$ cat src/rtl/branch_resolve_unit.sv
// Execute-stage branch/JAL/JALR resolution with redirect handshake and flush.
// Optional BRANCH_STATS_EN adds saturating taken/not-taken branch counters.
module branch_resolve_unit #(
   parameter int XLEN         = 32,
   parameter int FLUSH_CYCLES = 2
) (
   input  logic            clk,
   input  logic            rst_n,
   input  logic            in_valid,
   output logic            in_ready,
   input  logic            is_branch,
   input  logic            is_jal,
   input  logic            is_jalr,
   input  logic [2:0]      funct3,
   input  logic            beq,
   input  logic            bne,
   input  logic            blt,
   input  logic            bge,
   input  logic            bltu,
   input  logic            bgeu,
   input  logic [XLEN-1:0] pc,
   input  logic [XLEN-1:0] imm,
   input  logic [XLEN-1:0] rs1,
   output logic            res_valid,
   output logic            taken,
   output logic [XLEN-1:0] link,
   output logic            redirect_valid,
   input  logic            redirect_ready,
   output logic [XLEN-1:0] redirect_pc,
   output logic            flush,
   output logic            misalign_exc,
`ifdef BRANCH_STATS_EN
   input  logic            stat_clr,
   output logic [31:0]     stat_taken,
   output logic [31:0]     stat_not_taken,
`endif
   output logic            illegal_br
);

   typedef enum logic [1:0] {
      IDLE,
      REDIRECT,
      FLUSH
   } state_t;

   state_t          state;
   logic [3:0]      cnt;
   logic            accept;
   logic            cond;
   logic            illegal;
   logic            is_taken;
   logic            misal;
   logic [XLEN-1:0] target;
   logic [XLEN-1:0] sum;
   logic [XLEN-1:0] link_nx;

   assign in_ready = rst_n && (state == IDLE);
   assign accept   = in_valid && in_ready;

   always_comb begin
      cond = 1'b0;
      case (funct3)
         3'b000:  cond = beq;
         3'b001:  cond = bne;
         3'b100:  cond = blt;
         3'b101:  cond = bge;
         3'b110:  cond = bltu;
         3'b111:  cond = bgeu;
         default: cond = 1'b0;
      endcase
   end

   assign illegal = is_branch && (funct3[2:1] == 2'b01);

   always_comb begin
      sum    = is_jalr ? (rs1 + imm) : (pc + imm);
      target = sum;
      if (is_jalr)
         target[0] = 1'b0;
   end

   assign is_taken = is_jal || is_jalr || (is_branch && cond);
   assign misal    = is_taken && target[1];
   assign link_nx  = (is_jal || is_jalr) ? (pc + XLEN'(4)) : '0;

   always_ff @(posedge clk or negedge rst_n) begin
      if (!rst_n) begin
         state          <= IDLE;
         cnt            <= '0;
         res_valid      <= 1'b0;
         taken          <= 1'b0;
         link           <= '0;
         misalign_exc   <= 1'b0;
         illegal_br     <= 1'b0;
         redirect_valid <= 1'b0;
         redirect_pc    <= '0;
         flush          <= 1'b0;
      end else begin
         res_valid    <= accept;
         taken        <= accept && is_taken;
         link         <= accept ? link_nx : '0;
         misalign_exc <= accept && misal;
         illegal_br   <= accept && illegal;
         case (state)
            IDLE: begin
               if (accept && is_taken && !misal) begin
                  state          <= REDIRECT;
                  redirect_valid <= 1'b1;
                  redirect_pc    <= target;
               end
            end
            REDIRECT: begin
               if (redirect_ready) begin
                  state          <= FLUSH;
                  redirect_valid <= 1'b0;
                  flush          <= 1'b1;
                  cnt            <= 4'(FLUSH_CYCLES);
               end
            end
            FLUSH: begin
               // counter value 1 marks the last flush cycle
               if (cnt <= 4'd1) begin
                  state <= IDLE;
                  flush <= 1'b0;
                  cnt   <= '0;
               end else begin
                  cnt <= cnt - 4'd1;
               end
            end
            default: begin
               state          <= IDLE;
               redirect_valid <= 1'b0;
               flush          <= 1'b0;
               cnt            <= '0;
            end
         endcase
      end
   end

`ifdef BRANCH_STATS_EN
   always_ff @(posedge clk or negedge rst_n) begin
      if (!rst_n) begin
         stat_taken     <= '0;
         stat_not_taken <= '0;
      end else if (stat_clr) begin
         stat_taken     <= '0;
         stat_not_taken <= '0;
      end else if (accept && is_branch) begin
         if (is_taken) begin
            if (stat_taken != 32'hFFFF_FFFF)
               stat_taken <= stat_taken + 32'd1;
         end else begin
            if (stat_not_taken != 32'hFFFF_FFFF)
               stat_not_taken <= stat_not_taken + 32'd1;
         end
      end
   end
`endif

endmodule

$ cat config.mk
export PLATFORM = ihp-sg13g2
export DESIGN_NAME = branch_resolve_unit
export DESIGN_NICKNAME = d
export VERILOG_FILES = /design/src/rtl/branch_resolve_unit.sv
export SDC_FILE = /design/constraint.sdc
export NUM_CORES = 1
export LEC_CHECK = 0
export BUFFER_PORTS_ARGS = -buffer_cell sg13g2_buf_2
export CORE_UTILIZATION = 48
export CTS_BUF_LIST = sg13g2_buf_16
export DETAILED_ROUTE_END_ITERATION = 12
export GPL_TIMING_DRIVEN = 0
export PLACE_DENSITY = 0.79
export SETUP_SLACK_MARGIN = 0.02
export SYNTH_ARGS = -nofsm -noshare
export SYNTH_HDL_FRONTEND = slang
export SYNTH_SLANG_ARGS = --single-unit
export TNS_END_PERCENT = 5
$ cat constraint.sdc
create_clock -name clk -period 2.24 [get_ports clk]
set_input_delay 0.112 -clock clk [delete_from_list [all_inputs] [get_ports clk]]
set_output_delay 0.112 -clock clk [all_outputs]
set_load 0.005 [all_outputs]
# After elaboration in Yosys (flattened, before gate mapping)
# Index checks and enable logic that the tools add are counted.
[totals] reg_bits=76 inputBits=112 wordCells=65 out_inout_bits=71
[op_classes] bitwise_logic=2 n_lt_le_gt_ge=1 reduce_logical=19 addsub=4 muxes=18 eq_ne=11
[op_table] operator="$mux W32" n=3
[op_table] operator="$add A32 B32 Y32" n=2
[op_table] operator="$add A32 B3 Y32 const B" n=1
[op_table] operator="$eq A3 B3 Y1 const B" n=4
[op_table] operator="$pmux W4 S3" n=1
[op_table] operator="$logic_and A1 B1 Y1" n=9
[op_table] operator="$reduce_and A3 Y1" n=3
[op_table] operator="$mux W4" n=2
[op_table] operator="$mux W2" n=3
[op_table] operator="$pmux W1 S3" n=2
[op_table] operator="$pmux W1 S6" n=1
[op_table] operator="$pmux W2 S3" n=1
[op_table] operator="$mux W1" n=5
[op_table] operator="$eq A2 B1 Y1 const B" n=2
[op_table] operator="$le A4 B1 Y1 const B" n=1
[op_table] operator="$ne A2 B2 Y1 const B" n=2
[op_table] operator="$reduce_and A2 Y1" n=2
[op_table] operator="$sub A4 B1 Y4 const B" n=1
[op_table] operator="$eq A3 B1 Y1 const B" n=1
[op_table] operator="$logic_not A3 Y1" n=1
[op_table] operator="$eq A2 B2 Y1 const B" n=1
[op_table] operator="$logic_not A2 Y1" n=1
[op_table] operator="$logic_or A1 B1 Y1" n=2
[op_table] operator="$ne A2 B1 Y1 const B" n=1
[op_table] operator="other kinds (2)" n=3

# Longest topological paths before layout
# Gate-level depths: netlist (run 1).
[depth] ltp_word=9 mapped_depth=19 depth_no_buf=14

# Worst setup path after synthesis (run 1)
# Ideal clock, no wire load.
[synth_timing] kind="input to register" startpoint="in pc[2]" endpoint="reg link[31]" slack_ns=-0.201 arrival_ns=2.324 stages=19 t_required_ns=2.123 path_buffers=5 setup_ns=0.117 path_cell_list="buf_8 -> nand4_1 -> nor3_2 -> and4_1 -> buf_2 -> and4_1 -> buf_2 -> and4_1 -> buf_8 -> and4_2 -> nand3_1 -> nor2_2 -> and2_2 -> and2_2 -> buf_8 -> and2_2 -> nand3_1 -> nor3_1 -> a21o_1"
[synth_via] elab_chain_len=3
[synth_rtl] item="start: declaration" line_no="21" text="input logic [XLEN-1:0] pc,"
[synth_rtl] item="$add A32 B3 Y32" line_no="84" text="assign link_nx = (is_jal || is_jalr) ? (pc + XLEN'(4)) : '0;"
[synth_rtl] item="$mux W32" line_no="84"
[synth_rtl] item="$mux W32" line_no="101" text="link <= accept ? link_nx : '0;"
[synth_rtl] item="end signal: assignment" line_no="101"
[synth_rtl] item="end: declaration" line_no="26" text="output logic [XLEN-1:0] link,"
# Every way passes these cells.
# A chain may end at the register's enable or synchronous reset.

# Final worst setup path (run 1)
[layout_timing] startpoint="in is_jalr" endpoint="reg redirect_pc[31]"
[layout_via] elab_chain_len=6 elab_cells_between_ends=8 cone_classes="mux (1); reduce/logical (7)"
[layout_rtl] item="start: declaration" line_no="13" text="input logic is_jalr,"
[layout_rtl] item="$logic_or A1 B1 Y1 (2 in series)" line_no="82" text="assign is_taken = is_jal || is_jalr || (is_branch && cond);"
[layout_rtl] item="$logic_and A1 B1 Y1" line_no="83" text="assign misal = is_taken && target[1];"
[layout_rtl] item="$logic_not A1 Y1" line_no="106" text="if (accept && is_taken && !misal) begin"
[layout_rtl] item="$logic_and A1 B1 Y1" line_no="106"
[layout_rtl] item="$reduce_and A2 Y1 (no source line)"
[layout_rtl] item="end signal: assignment" line_no="109" text="redirect_pc <= target;"
[layout_rtl] item="end: declaration" line_no="29" text="output logic [XLEN-1:0] redirect_pc,"
# Parallel ways exist; a longest one is shown, timed or not.

==> reports/metrics.json, run 1 <==
{
  "grt_usage": {"value": 10.8, "unit": "%"},
  "synth.most_common_cell": {"value": "dfrbpq_1"},
  "violations_in_the_final_reports": {"value": "max-fanout violations, negative setup slack"},
  "cts_sinks": {"value": 76},
  "synthTopCellsByCount": {"value": "76 x dfrbpq_1, 67 x nor2_1, 64 x o21ai_1"},
  "rows": {"value": 36},
  "share_of_layout_cells_above_drive_strength_1": {"value": 26.8, "unit": "%"},
  "drt-total-wl": {"value": 24.7, "unit": "mm"},
  "final.hold.worst_slack": {"value": 20.5, "unit": "ps"},
  "synth_ff_type": {"value": "dfrbpq_1"},
  "antenna_cells": {"value": 0},
  "status": {"value": "complete, but fails checks"},
  "routed-via-count": {"value": 5300},
  "synth_nets": {"value": 731},
  "register_area": {"value": 3720, "unit": "sq um"},
  "rsz_0062_raised_after_global_routing": {"value": "yes"},
  "critical-path-top-delay-family": {"value": "compound AO/OA/AOI/OAI gates"},
  "tritoncts": {"value": "done"},
  "cts_hold_buf": {"value": 0},
  "hpwl": {"value": 19.5, "unit": "mm"},
  "cts.htree.levels": {"value": 4},
  "utilization": {"value": 67.0, "unit": "%"},
  "syn2layout_area_growth": {"value": 36.1, "unit": "%"},
  "multiInputGateArea": {"value": 5130, "unit": "sq um"},
  "arrival": {"value": 2440, "unit": "ps"},
  "fillCellCount": {"value": 956},
  "num-nets-final": {"value": 1004},
  "die_width": {"value": 174, "unit": "microns"},
  "synth-seq-cells": {"value": 76},
  "min_path_type": {"value": "primary input to register"},
  "clk_path_buf_depth": {"value": 2},
  "synth_top_cells_by_area": {"value": "dfrbpq_1 40%, xnor2_1 8.9%, mux2_1 6.4%, o21ai_1 6.2%, nor2_1 5.2%"},
  "clock_skew": {"value": 3.21, "unit": "ps"},
  "post_layout_nonfiller_instances": {"value": 894},
  "grt_overflow_total": {"value": 0},
  "viasPerCell": {"value": 5.93},
  "timing_worst_setup_path_type": {"value": "primary input to register"},
  "final.setup.worst_slack": {"value": -111, "unit": "ps"},
  "synth.lib_cells_used.distinct": {"value": 34},
  "grt_pass1_wl": {"value": 36.9, "unit": "mm"},
  "vdd.ir_drop.worst": {"value": 7.51, "unit": "mV"},
  "critical-path-max-stage-delay": {"value": 240, "unit": "ps"},
  "slew_headroom": {"value": 86.3, "unit": "%"},
  "crit_path_most_repeated_cell": {"value": "buf_16"},
  "routabilityCongestion": {"value": 0.557},
  "startpoint_type": {"value": "primary input"},
  "wl_per_cell": {"value": 27.6, "unit": "microns"},
  "grt_start_max_net_pins": {"value": 17},
  "antenna_found_initial": {"value": 0},
  "crit_required": {"value": 2330, "unit": "ps"},
  "insertion_delay": {"value": 210, "unit": "ps"},
  "drc": {"value": 0},
  "fp.coreArea": {"value": 18900, "unit": "sq um"},
  "drtAntennaViolNets": {"value": 0},
  "cts_made_buffers": {"value": 17},
  "cap_violations": {"value": 0},
  "fin_total_pwr": {"value": 5.21, "unit": "mW"},
  "synthDominantCellAreaShare": {"value": 40.1, "unit": "%"},
  "p_leak": {"value": 484, "unit": "nW"},
  "final-hold-violation-count": {"value": 0},
  "dp_cells": {"value": 823},
  "layout_min_cycle_time": {"value": 2350, "unit": "ps"},
  "drt-initial-drc-count": {"value": 403},
  "die_height": {"value": 174, "unit": "microns"},
  "report.final.setup_viol": {"value": 7},
  "slew_viol_final": {"value": 0},
  "cp_num_buf_inv": {"value": 8},
  "finalSetupTns": {"value": -589, "unit": "ps"},
  "fp.dieArea": {"value": 30300, "unit": "sq um"},
  "syn_area_per_cell": {"value": 15.0, "unit": "sq um"},
  "achievable-frequency": {"value": 0.425, "unit": "GHz"},
  "tapcell.inserted": {"value": 0},
  "synth.largest_area_cell": {"value": "dfrbpq_1"},
  "dp_worst_setup_slack": {"value": -1270, "unit": "ps"},
  "floorplan.initialDensity": {"value": 49.2, "unit": "%"},
  "period_share": {"value": 105, "unit": "%"},
  "sequential_share_of_the_synthesized_area": {"value": 40.1, "unit": "%"},
  "detail_route.first_pass.iterations": {"value": 5},
  "crit_path_top_delay_cell": {"value": "a221oi_1"},
  "cts-root-buf": {"value": "buf_16"},
  "drv_fanout": {"value": 1},
  "placedInstanceArea": {"value": 11100, "unit": "sq um"},
  "first_global_vias": {"value": 5171},
  "cts.reportedPaths.clkPinSlew": {"value": 20, "unit": "ps"},
  "netlist_area_before_placement": {"value": 9290, "unit": "sq um"},
  "critical_path.max_fanout": {"value": 8},
  "netlist_instances": {"value": 619},
  "worst_margin_slew": {"value": 343, "unit": "ps"},
  "worstSetupEndpointType": {"value": "register"},
  "ios": {"value": 183},
  "power_density": {"value": 412, "unit": "nW/um^2"},
  "crit_path_cell_trace": {"value": "buf_16 -> buf_16 -> buf_16 -> buf_16 -> buf_16 -> buf_16 -> buf_16 -> mux2_2 -> o21ai_1 -> a221oi_1 -> o21ai_1 -> a21oi_2 -> nand3_1 -> o21ai_1 -> a21oi_1 -> nor3_2 -> o21ai_1 -> nand4_1 -> buf_4 -> nand4_1 -> nand4_1"},
  "numPortBuffers": {"value": 177},
  "final_cell_area": {"value": 12700, "unit": "sq um"},
  "yosysWarnings": {"value": 1}
}
report_power, final:
| part | internal (mW) | switching [mW] |
|---|---|---|
| Clock | 1.10 | 0.463 |
| Combinational | 0.579 | 0.608 |
| Sequential | 2.34 | 0.122 |
flip-flops by register name, summed over array words and instances, names as in the netlist:
register,cells
state,2
link,32
redirect_pc,32
res_valid,1
taken,1
illegal_br,1
cnt,4
flush,1
redirect_valid,1
misalign_exc,1
worst reg2reg max path, stage by stage, from the launching register on:
cell	delay [ps]
dfrbpq_1	170
buf_1	120
nor3_1	160
and2_2	160
o21ai_1	50
buf_2	150
o21ai_1	130
nand2_2	110
buf_1	120
buf_2	150
buf_1	130
buf_2	140
o21ai_1	110
routing by layer:
metal   part of all wire [%]  track usage (%)  wire length (microns)
Metal4                   5.0            0.209                   1240
Metal2                    55             29.9                  13500
Metal3                    40             15.0                   9870
Metal5                     0                0                      0
cell families (layout without fill, tap and decap cells):
kind of cell	after synthesis	after routing	synth area share [%]
compound gates	125	125	13.5
xor+xnor	80	80	12.5
buf+inv	67	342	5.29
flops	76	76	40.1
mux	34	34	6.85
simple gates	237	237	21.8
cell type report:
class,instances,area share (%)
buffer,30,3.34
clock buffer,17,6.09
clock inverter,4,0.172
inverter,35,1.51
multi-input combinational,476,40.6
sequential,76,29.4
timing repair buffer,256,18.9
worst paths after layout:
check	startpoint	endpoint	slack [ps]	cells past startpoint
setup / recovery	is_jalr	redirect_pc[31]	-110	21
hold / removal	pc[2]	link[2]	20	2
setup reg to reg	state[0]	redirect_pc[8]	400	12
hold reg to reg	redirect_pc[1]	redirect_pc[1]	280	1
max in group asynchronous	rst_n	link[2]	1270	5
min in group asynchronous	rst_n	state[0]	290	3
cell usage in the layout (no fill, tap or decap), types with 17 or more instances in the layout:
| cell type | netlist | final |
|---|---|---|
| inv_1 | 35 | 39 |
| xor2_1 | 23 | 23 |
| buf_16 | 0 | 25 |
| xnor2_1 | 57 | 57 |
| buf_1 | 24 | 83 |
| o21ai_1 | 64 | 64 |
| nand2_1 | 63 | 60 |
| nor2_1 | 67 | 66 |
| buf_2 | 3 | 186 |
| dfrbpq_1 | 76 | 76 |
| and2_1 | 18 | 17 |
| mux2_1 | 33 | 30 |
| a21oi_1 | 29 | 26 |
repair_timing:
item / in CTS / in global routing
setup endpoints to repair: 60 / 30
pin swaps: 26 / 32
setup buffers: 35 / 17
gates resized for setup: 34 / 17
Power figures use the tool's default switching activity.
==> run 2, diff against run 1 <==
--- a/config.mk
+++ b/config.mk
@@ -5,12 +5,13 @@
 export SDC_FILE = /design/constraint.sdc
 export NUM_CORES = 1
 export LEC_CHECK = 0
+export ABC_AREA = 1
 export BUFFER_PORTS_ARGS = -buffer_cell sg13g2_buf_2
-export CORE_UTILIZATION = 48
+export CORE_UTILIZATION = 47
 export CTS_BUF_LIST = sg13g2_buf_16
 export DETAILED_ROUTE_END_ITERATION = 12
 export GPL_TIMING_DRIVEN = 0
-export PLACE_DENSITY = 0.79
+export PLACE_DENSITY = 0.78
 export SETUP_SLACK_MARGIN = 0.02
 export SYNTH_ARGS = -nofsm -noshare
 export SYNTH_HDL_FRONTEND = slang
==> run 2 against run 1 <==
The flow still finishes with violations (max-fanout violations, negative setup slack). Sequential share of layout area down 2.5 points. Critical path depth increased by 14. Worst setup slack worse by 360 ps. Non-clock buffer count is 210 higher. Area after synthesis decreased by 5.9%. Clock skew rose by 3.3 ps. Final area up 9.3%. Largest cell class unchanged. Largest power group unchanged.
==> reports/metrics.json, run 2 <==
{
  "main_combinational_cell_family_by_area_after_synthesis": {"value": "simple AND/OR/NAND/NOR gates"},
  "metal2Wirelength": {"value": 15.0, "unit": "mm"},
  "detail_route.first_pass.iterations": {"value": 5},
  "grt_start_max_net_pins": {"value": 17},
  "synth-seq-cells": {"value": 76},
  "cap_violations": {"value": 0},
  "share_of_layout_cells_above_drive_strength_1": {"value": 31.0, "unit": "%"},
  "die_width": {"value": 171, "unit": "microns"},
  "crit_path_most_repeated_cell": {"value": "buf_1"},
  "antenna_found_initial": {"value": 0},
  "report.final.setup_viol": {"value": 26},
  "most_common_library_cell_in_the_layout_ignoring_fill_and_taps": {"value": "buf_1"},
  "synth-xor-area-share": {"value": 4.82, "unit": "%"},
  "drv_fanout": {"value": 1},
  "fp.coreArea": {"value": 18000, "unit": "sq um"},
  "netlist_area_before_placement": {"value": 8740, "unit": "sq um"},
  "numPortBuffers": {"value": 182},
  "clock_skew": {"value": 6.49, "unit": "ps"},
  "fin_total_pwr": {"value": 5.47, "unit": "mW"},
  "synth.lib_cells_used.distinct": {"value": 30},
  "syn_area_per_cell": {"value": 13.3, "unit": "sq um"},
  "synth.largest_area_cell": {"value": "dfrbpq_1"},
  "tapcell.inserted": {"value": 0},
  "ios": {"value": 183},
  "synth_simple_gate_area_share": {"value": 33.6, "unit": "%"},
  "min_path_type": {"value": "primary input to register"},
  "p_sw_share": {"value": 25.1, "unit": "%"},
  "insertion_delay": {"value": 210, "unit": "ps"},
  "fp.dieArea": {"value": 29400, "unit": "sq um"},
  "status": {"value": "complete, but fails checks"},
  "sequential_share_of_the_synthesized_area": {"value": 42.6, "unit": "%"},
  "hpwl": {"value": 16.8, "unit": "mm"},
  "critical-path-max-stage-delay": {"value": 160, "unit": "ps"},
  "power.share.combinational": {"value": 26.1, "unit": "%"},
  "topRoutingLayerUsed": {"value": "Metal5"},
  "routabilityCongestion": {"value": 0.546},
  "p_leak": {"value": 378, "unit": "nW"},
  "grt_usage": {"value": 13.7, "unit": "%"},
  "antenna_cells": {"value": 0},
  "netlist_instances": {"value": 656},
  "drc": {"value": 0},
  "achievable-frequency": {"value": 0.368, "unit": "GHz"},
  "startpoint_type": {"value": "primary input"},
  "internal_power": {"value": 4.10, "unit": "mW"},
  "vdd.ir_drop.worst": {"value": 24.2, "unit": "mV"},
  "grt_pass1_wl": {"value": 44.3, "unit": "mm"},
  "final-hold-violation-count": {"value": 0},
  "layout.cells.most_common_list": {"value": "241 x buf_1, 239 x buf_2, 94 x nand2_1"},
  "critical_path.max_fanout": {"value": 7},
  "cts.reportedPaths.clkPinSlew": {"value": 20, "unit": "ps"},
  "tritoncts": {"value": "done"},
  "yosysWarnings": {"value": 1},
  "largest_registers": {"value": "link x32, redirect_pc x32, cnt x4"},
  "drt-initial-drc-count": {"value": 532},
  "clk_path_buf_depth": {"value": 2},
  "p_clk_share": {"value": 29.0, "unit": "%"},
  "grt_overflow_total": {"value": 0},
  "die_height": {"value": 171, "unit": "microns"},
  "floorplan.initialDensity": {"value": 48.6, "unit": "%"},
  "synth-compound-area-share": {"value": 8.68, "unit": "%"},
  "power_density": {"value": 396, "unit": "nW/um^2"},
  "slew_viol_final": {"value": 0},
  "crit_required": {"value": 2320, "unit": "ps"},
  "wl_per_cell": {"value": 26.3, "unit": "microns"},
  "cts.htree.levels": {"value": 4},
  "syn2layout_area_growth": {"value": 58.2, "unit": "%"},
  "seq_pwr_share": {"value": 44.9, "unit": "%"},
  "synthTopCellsByCount": {"value": "118 x nand2_1, 86 x nor2_1, 82 x inv_1"},
  "viasPerCell": {"value": 5.71},
  "synth_top_cells_by_area": {"value": "dfrbpq_1 43%, nand2_1 9.8%, nor2_1 7.1%, a21oi_1 5.5%, inv_1 5.1%"},
  "muxShareOfSynthArea": {"value": 3.34, "unit": "%"},
  "synthDominantCellAreaShare": {"value": 42.6, "unit": "%"},
  "first_global_vias": {"value": 6439},
  "cts_made_buffers": {"value": 17},
  "cts-root-buf": {"value": "buf_16"},
  "rows": {"value": 35},
  "crit_path_top_delay_cell": {"value": "mux2_2"},
  "switchingPower": {"value": 1.37, "unit": "mW"},
  "final_cell_area": {"value": 13800, "unit": "sq um"},
  "num-nets-final": {"value": 1268},
  "worstSetupEndpointType": {"value": "register"},
  "cts_sinks": {"value": 76},
  "routed-wl-metal3": {"value": 11.4, "unit": "mm"},
  "route.metal4.wl": {"value": 4.05, "unit": "mm"},
  "synth.most_common_cell": {"value": "nand2_1"},
  "drt-total-wl": {"value": 30.5, "unit": "mm"},
  "synth_nets": {"value": 768},
  "timing_worst_setup_path_type": {"value": "primary input to register"},
  "violations_in_the_final_reports": {"value": "max-fanout violations, negative setup slack"},
  "synth_ff_type": {"value": "dfrbpq_1"},
  "rsz_0062_raised_after_global_routing": {"value": "yes"},
  "arrival": {"value": 2790, "unit": "ps"},
  "period_share": {"value": 121, "unit": "%"},
  "drtAntennaViolNets": {"value": 0},
  "slew_headroom": {"value": 88.8, "unit": "%"},
  "final.setup.worst_slack": {"value": -474, "unit": "ps"},
  "layout_min_cycle_time": {"value": 2710, "unit": "ps"},
  "worst_margin_slew": {"value": 280, "unit": "ps"},
  "placedInstanceArea": {"value": 10600, "unit": "sq um"},
  "routed-via-count": {"value": 6609}
}
[run 2: final cells by class]
class | count | area [sq um]
Inverter | 84 | 470
Timing Repair Buffer | 481 | 4140
Clock inverter | 4 | 21.8
Multi-Input combinational cell | 481 | 4530
Sequential cell | 76 | 3720
Buffer | 15 | 169
Fill cell | 769 | 4150
Clock buffer | 17 | 771
[run 2: power groups by stage]
stage	registers [mW]	logic (mW)	clock network, mW
detailed placement	2.44	0.986	0
global route	2.48	1.56	1.65
finish	2.46	1.43	1.59
global placement	2.43	0.950	0
CTS	2.43	1.24	1.59
floorplan	2.43	0.476	0
[run 2: what timing repair did]
| item | in CTS | in global routing |
|---|---|---|
| hold buffers | 0 | 0 |
| setup buffers | 305 | 26 |
| pin swaps | 20 | 14 |
| setup endpoints to repair | 50 | 38 |
| resized for setup | 34 | 78 |
[run 2: final timing paths]
check | from | slack [ps] | depth (start not counted) | endpoint
min in group asynchronous | rst_n | 350 | 3 | taken
worst max register to register | state[1] | 520 | 10 | redirect_pc[4]
worst min register to register | redirect_pc[1] | 280 | 1 | redirect_pc[1]
worst min-delay path | funct3[2] | 40 | 2 | illegal_br
max in group asynchronous | rst_n | 1470 | 4 | redirect_pc[7]
worst max-delay path | is_jalr | -470 | 35 | redirect_pc[14]
[run 2: critical path, delay by kind of cell]
family	cells	cell delay, ps
AO/OA/AOI/OAI	1	80
XOR/XNOR	1	110
buffers and inverters	18	1300
multiplexers	1	160
AND/OR/NAND/NOR	14	1010
[run 2: kinds of logic (layout without fill, tap and decap cells)]
| kind of cell | count (synthesis) | count (layout) |
|---|---|---|
| muxes | 16 | 16 |
| DFF | 76 | 76 |
| xor gates and xnor gates | 29 | 29 |
| AOI/OAI and AO/OA | 83 | 83 |
| and+or+nand+nor | 353 | 353 |
| buffers and inverters | 99 | 601 |
[run 2: stage by stage]
stage / hold WS (ps) / TNS [ps] / setup slack, ps / std cells / utilization, %
floorplan: 168 / 0 / 8.03 / 656 / -
global placement: 248 / -6510 / -457 / 838 / 58.0
detailed placement: 246 / -25510 / -686 / 865 / 59.1
CTS: 11.0 / -468 / -58.1 / 1175 / 76.1
global route: 21.8 / -11600 / -647 / 1158 / 76.9
finish: 38.8 / -7280 / -474 / 1158 / 76.9
[run 2: routing by layer]
metal	vias up	global-route usage, %
Metal3	473	18.1
Metal1	3124	-
Metal4	12	4.63
Metal5	-	0
Metal2	3000	34.3
==> run 3, diff against run 2 <==
--- a/config.mk
+++ b/config.mk
@@ -7,6 +7,7 @@
 export LEC_CHECK = 0
 export ABC_AREA = 1
 export BUFFER_PORTS_ARGS = -buffer_cell sg13g2_buf_2
+export CORE_MARGIN = 30
 export CORE_UTILIZATION = 47
 export CTS_BUF_LIST = sg13g2_buf_16
 export DETAILED_ROUTE_END_ITERATION = 12
==> run 3 against run 2 <==
Clock power is essentially flat. Fmax shrank 4.9%. Clock skew is essentially flat. Largest power group unchanged. Sequential power is essentially flat. Die area grew 31%. Largest cell class unchanged. Hold slack gained 8.0 ps. Routed wire length grew 0.63%. First-iteration DRC count shrank 0.75%. Final cell count shrank 4.5%. Sequential share of layout area grew 0.83 points. Combinational power shrank 3%. The run still ends with max-fanout violations, negative setup slack unresolved.
==> reports/metrics.json, run 3 (synthesized netlist as in run 2, its figures left out) <==
{
  "clock_skew": {"value": 6.40, "unit": "ps"},
  "cts.htree.levels": {"value": 4},
  "grt_usage": {"value": 10.5, "unit": "%"},
  "insertion_delay": {"value": 220, "unit": "ps"},
  "timing_worst_setup_path_type": {"value": "primary input to register"},
  "worstSetupEndpointType": {"value": "register"},
  "power_density": {"value": 404, "unit": "nW/um^2"},
  "numPortBuffers": {"value": 182},
  "die_height": {"value": 196, "unit": "microns"},
  "first_global_vias": {"value": 6285},
  "rows": {"value": 36},
  "critPathLaunch": {"value": "is_jalr"},
  "largest_registers": {"value": "link x32, redirect_pc x32, cnt x4"},
  "period_share": {"value": 127, "unit": "%"},
  "cts.reportedPaths.clkPinSlew": {"value": 30, "unit": "ps"},
  "regToRegEndpoint": {"value": "redirect_pc[3]"},
  "achievable-frequency": {"value": 0.350, "unit": "GHz"},
  "viasPerCell": {"value": 5.73},
  "crit_required": {"value": 2330, "unit": "ps"},
  "most_common_library_cell_in_the_layout_ignoring_fill_and_taps": {"value": "buf_2"},
  "reg2reg_setup_slack": {"value": 620, "unit": "ps"},
  "wl_per_cell": {"value": 27.7, "unit": "microns"},
  "hpwl": {"value": 18.6, "unit": "mm"},
  "fp.coreArea": {"value": 18500, "unit": "sq um"},
  "globalRoutemetal3Util": {"value": 15.1, "unit": "%"},
  "placedInstanceArea": {"value": 10600, "unit": "sq um"},
  "drtAntennaViolNets": {"value": 0},
  "share_of_layout_cells_above_drive_strength_1": {"value": 32.7, "unit": "%"},
  "antenna_found_initial": {"value": 0},
  "violations_in_the_final_reports": {"value": "max-fanout violations, negative setup slack"},
  "routabilityCongestion": {"value": 0.595},
  "grt_start_max_net_pins": {"value": 17},
  "status": {"value": "complete, but fails checks"},
  "fillCellCount": {"value": 847},
  "drt-initial-drc-count": {"value": 528},
  "crit_path_most_repeated_cell": {"value": "buf_1"},
  "p_leak": {"value": 427, "unit": "nW"},
  "routed-wl-metal3": {"value": 12.5, "unit": "mm"},
  "drv_fanout": {"value": 1},
  "floorplan.initialDensity": {"value": 47.3, "unit": "%"},
  "cts-root-buf": {"value": "buf_16"},
  "startpoint_type": {"value": "primary input"},
  "grt_util_metal4": {"value": 2.60, "unit": "%"},
  "routed-via-count": {"value": 6334},
  "min_path_type": {"value": "primary input to register"},
  "drc": {"value": 0},
  "route.metal4.wl": {"value": 3.48, "unit": "mm"},
  "ios": {"value": 183},
  "die_width": {"value": 196, "unit": "microns"},
  "report.final.setup_viol": {"value": 28},
  "num-nets-final": {"value": 1216},
  "crit_path_top_delay_cell": {"value": "nand3_1"},
  "gr-usage-metal2": {"value": 25.6, "unit": "%"},
  "cts_sinks": {"value": 76},
  "detail_route.first_pass.iterations": {"value": 8},
  "final.setup.worst_slack": {"value": -613, "unit": "ps"},
  "arrival": {"value": 2940, "unit": "ps"},
  "fp.dieArea": {"value": 38600, "unit": "sq um"},
  "cap_violations": {"value": 0},
  "syn2layout_area_growth": {"value": 53.4, "unit": "%"},
  "metal2Wirelength": {"value": 14.7, "unit": "mm"},
  "critical-path-max-stage-delay": {"value": 240, "unit": "ps"},
  "worst_margin_slew": {"value": 288, "unit": "ps"},
  "final_cell_area": {"value": 13400, "unit": "sq um"},
  "tapcell.inserted": {"value": 0},
  "antenna_cells": {"value": 0},
  "drt-total-wl": {"value": 30.7, "unit": "mm"},
  "grt_overflow_total": {"value": 0},
  "rr_worst_depth": {"value": 12},
  "cts_made_buffers": {"value": 17},
  "clk_path_buf_depth": {"value": 2},
  "utilization": {"value": 72.6, "unit": "%"},
  "slew_viol_final": {"value": 0},
  "post_layout_nonfiller_instances": {"value": 1106},
  "slew_headroom": {"value": 88.5, "unit": "%"},
  "vdd.ir_drop.worst": {"value": 8.37, "unit": "mV"},
  "rsz_0062_raised_after_global_routing": {"value": "yes"},
  "grt_pass1_wl": {"value": 45.1, "unit": "mm"},
  "grt_most_used_layer": {"value": "Metal2"},
  "critical_path.endpoint": {"value": "redirect_pc[7]"},
  "critical_path.max_fanout": {"value": 6},
  "dp_cells": {"value": 866},
  "final-hold-violation-count": {"value": 0},
  "cts_hold_buf": {"value": 0},
  "hold_depth": {"value": 2},
  "worstReg2RegStart": {"value": "state[1]"},
  "layout_min_cycle_time": {"value": 2850, "unit": "ps"},
  "final.hold.worst_slack": {"value": 46.8, "unit": "ps"},
  "layout.cells.most_common_list": {"value": "247 x buf_2, 182 x buf_1, 93 x nand2_1"},
  "tritoncts": {"value": "done"}
}
==> run 3: cell types whose count changed in the layout (fill, tap and decap cells not counted), sizes merged <==
cell,before,now
buf,513,461
==> run 3: repair_timing <==
item	4_1_cts	5_1_grt
resized for setup	38	76
setup endpoints to repair	65	39
setup buffers	238	15
pin swaps	11	15
==> run 3: metrics by stage <==
stage / setup TNS [ps] / worst slack (ps) / power [mW]
CTS: -1130 / -106 / 5.25
global route: -14190 / -720 / 5.65
floorplan: 0 / 8.03 / 2.91
detailed placement: -43830 / -1000 / 3.45
global placement: -7600 / -468 / 3.41
finish: -10710 / -613 / 5.42
==> run 3: where the power goes <==
| group | internal (mW) | switching, mW | total (mW) |
|---|---|---|---|
| Clock | 1.10 | 0.493 | 1.59 |
| Combinational | 0.663 | 0.721 | 1.38 |
| Sequential | 2.31 | 0.137 | 2.45 |
==> run 3: how the worst min path moves through the flow <==
stage,slack [ps],endpoint,startpoint
3_3_place_gp,250,illegal_br,funct3[2]
6_report,50,illegal_br,funct3[2]
3_5_place_dp,250,illegal_br,funct3[2]
2_1_floorplan,170,link[2],pc[2]
5_1_grt,30,illegal_br,funct3[2]
4_1_cts,20,illegal_br,funct3[2]
==> run 3: layer usage <==
layer / share of wire [%] / vias up
Metal1: - / 3009
Metal2: 48 / 2893
Metal3: 41 / 416
Metal4: 11 / 16
Metal5: 0.052 / -
==> run 3: layout make-up <==
type	instances	area, sq um	share of cell area (%)
plain buffers	15	169	1.26
clock buffers	17	771	5.75
clock inverters	4	21.8	0.162
inverters	84	466	3.48
multi-input cells	481	4510	33.6
flip-flops and latches	76	3720	27.8
repair buffers	429	3750	27.9
==> run 3: critical path, delay by kind of cell <==
family / cells / cell delay, ps
AO/OA/AOI/OAI: 1 / 70
XOR/XNOR: 1 / 190
multiplexers: 1 / 160
buffers and inverters: 22 / 1640
AND/OR/NAND/NOR: 6 / 770
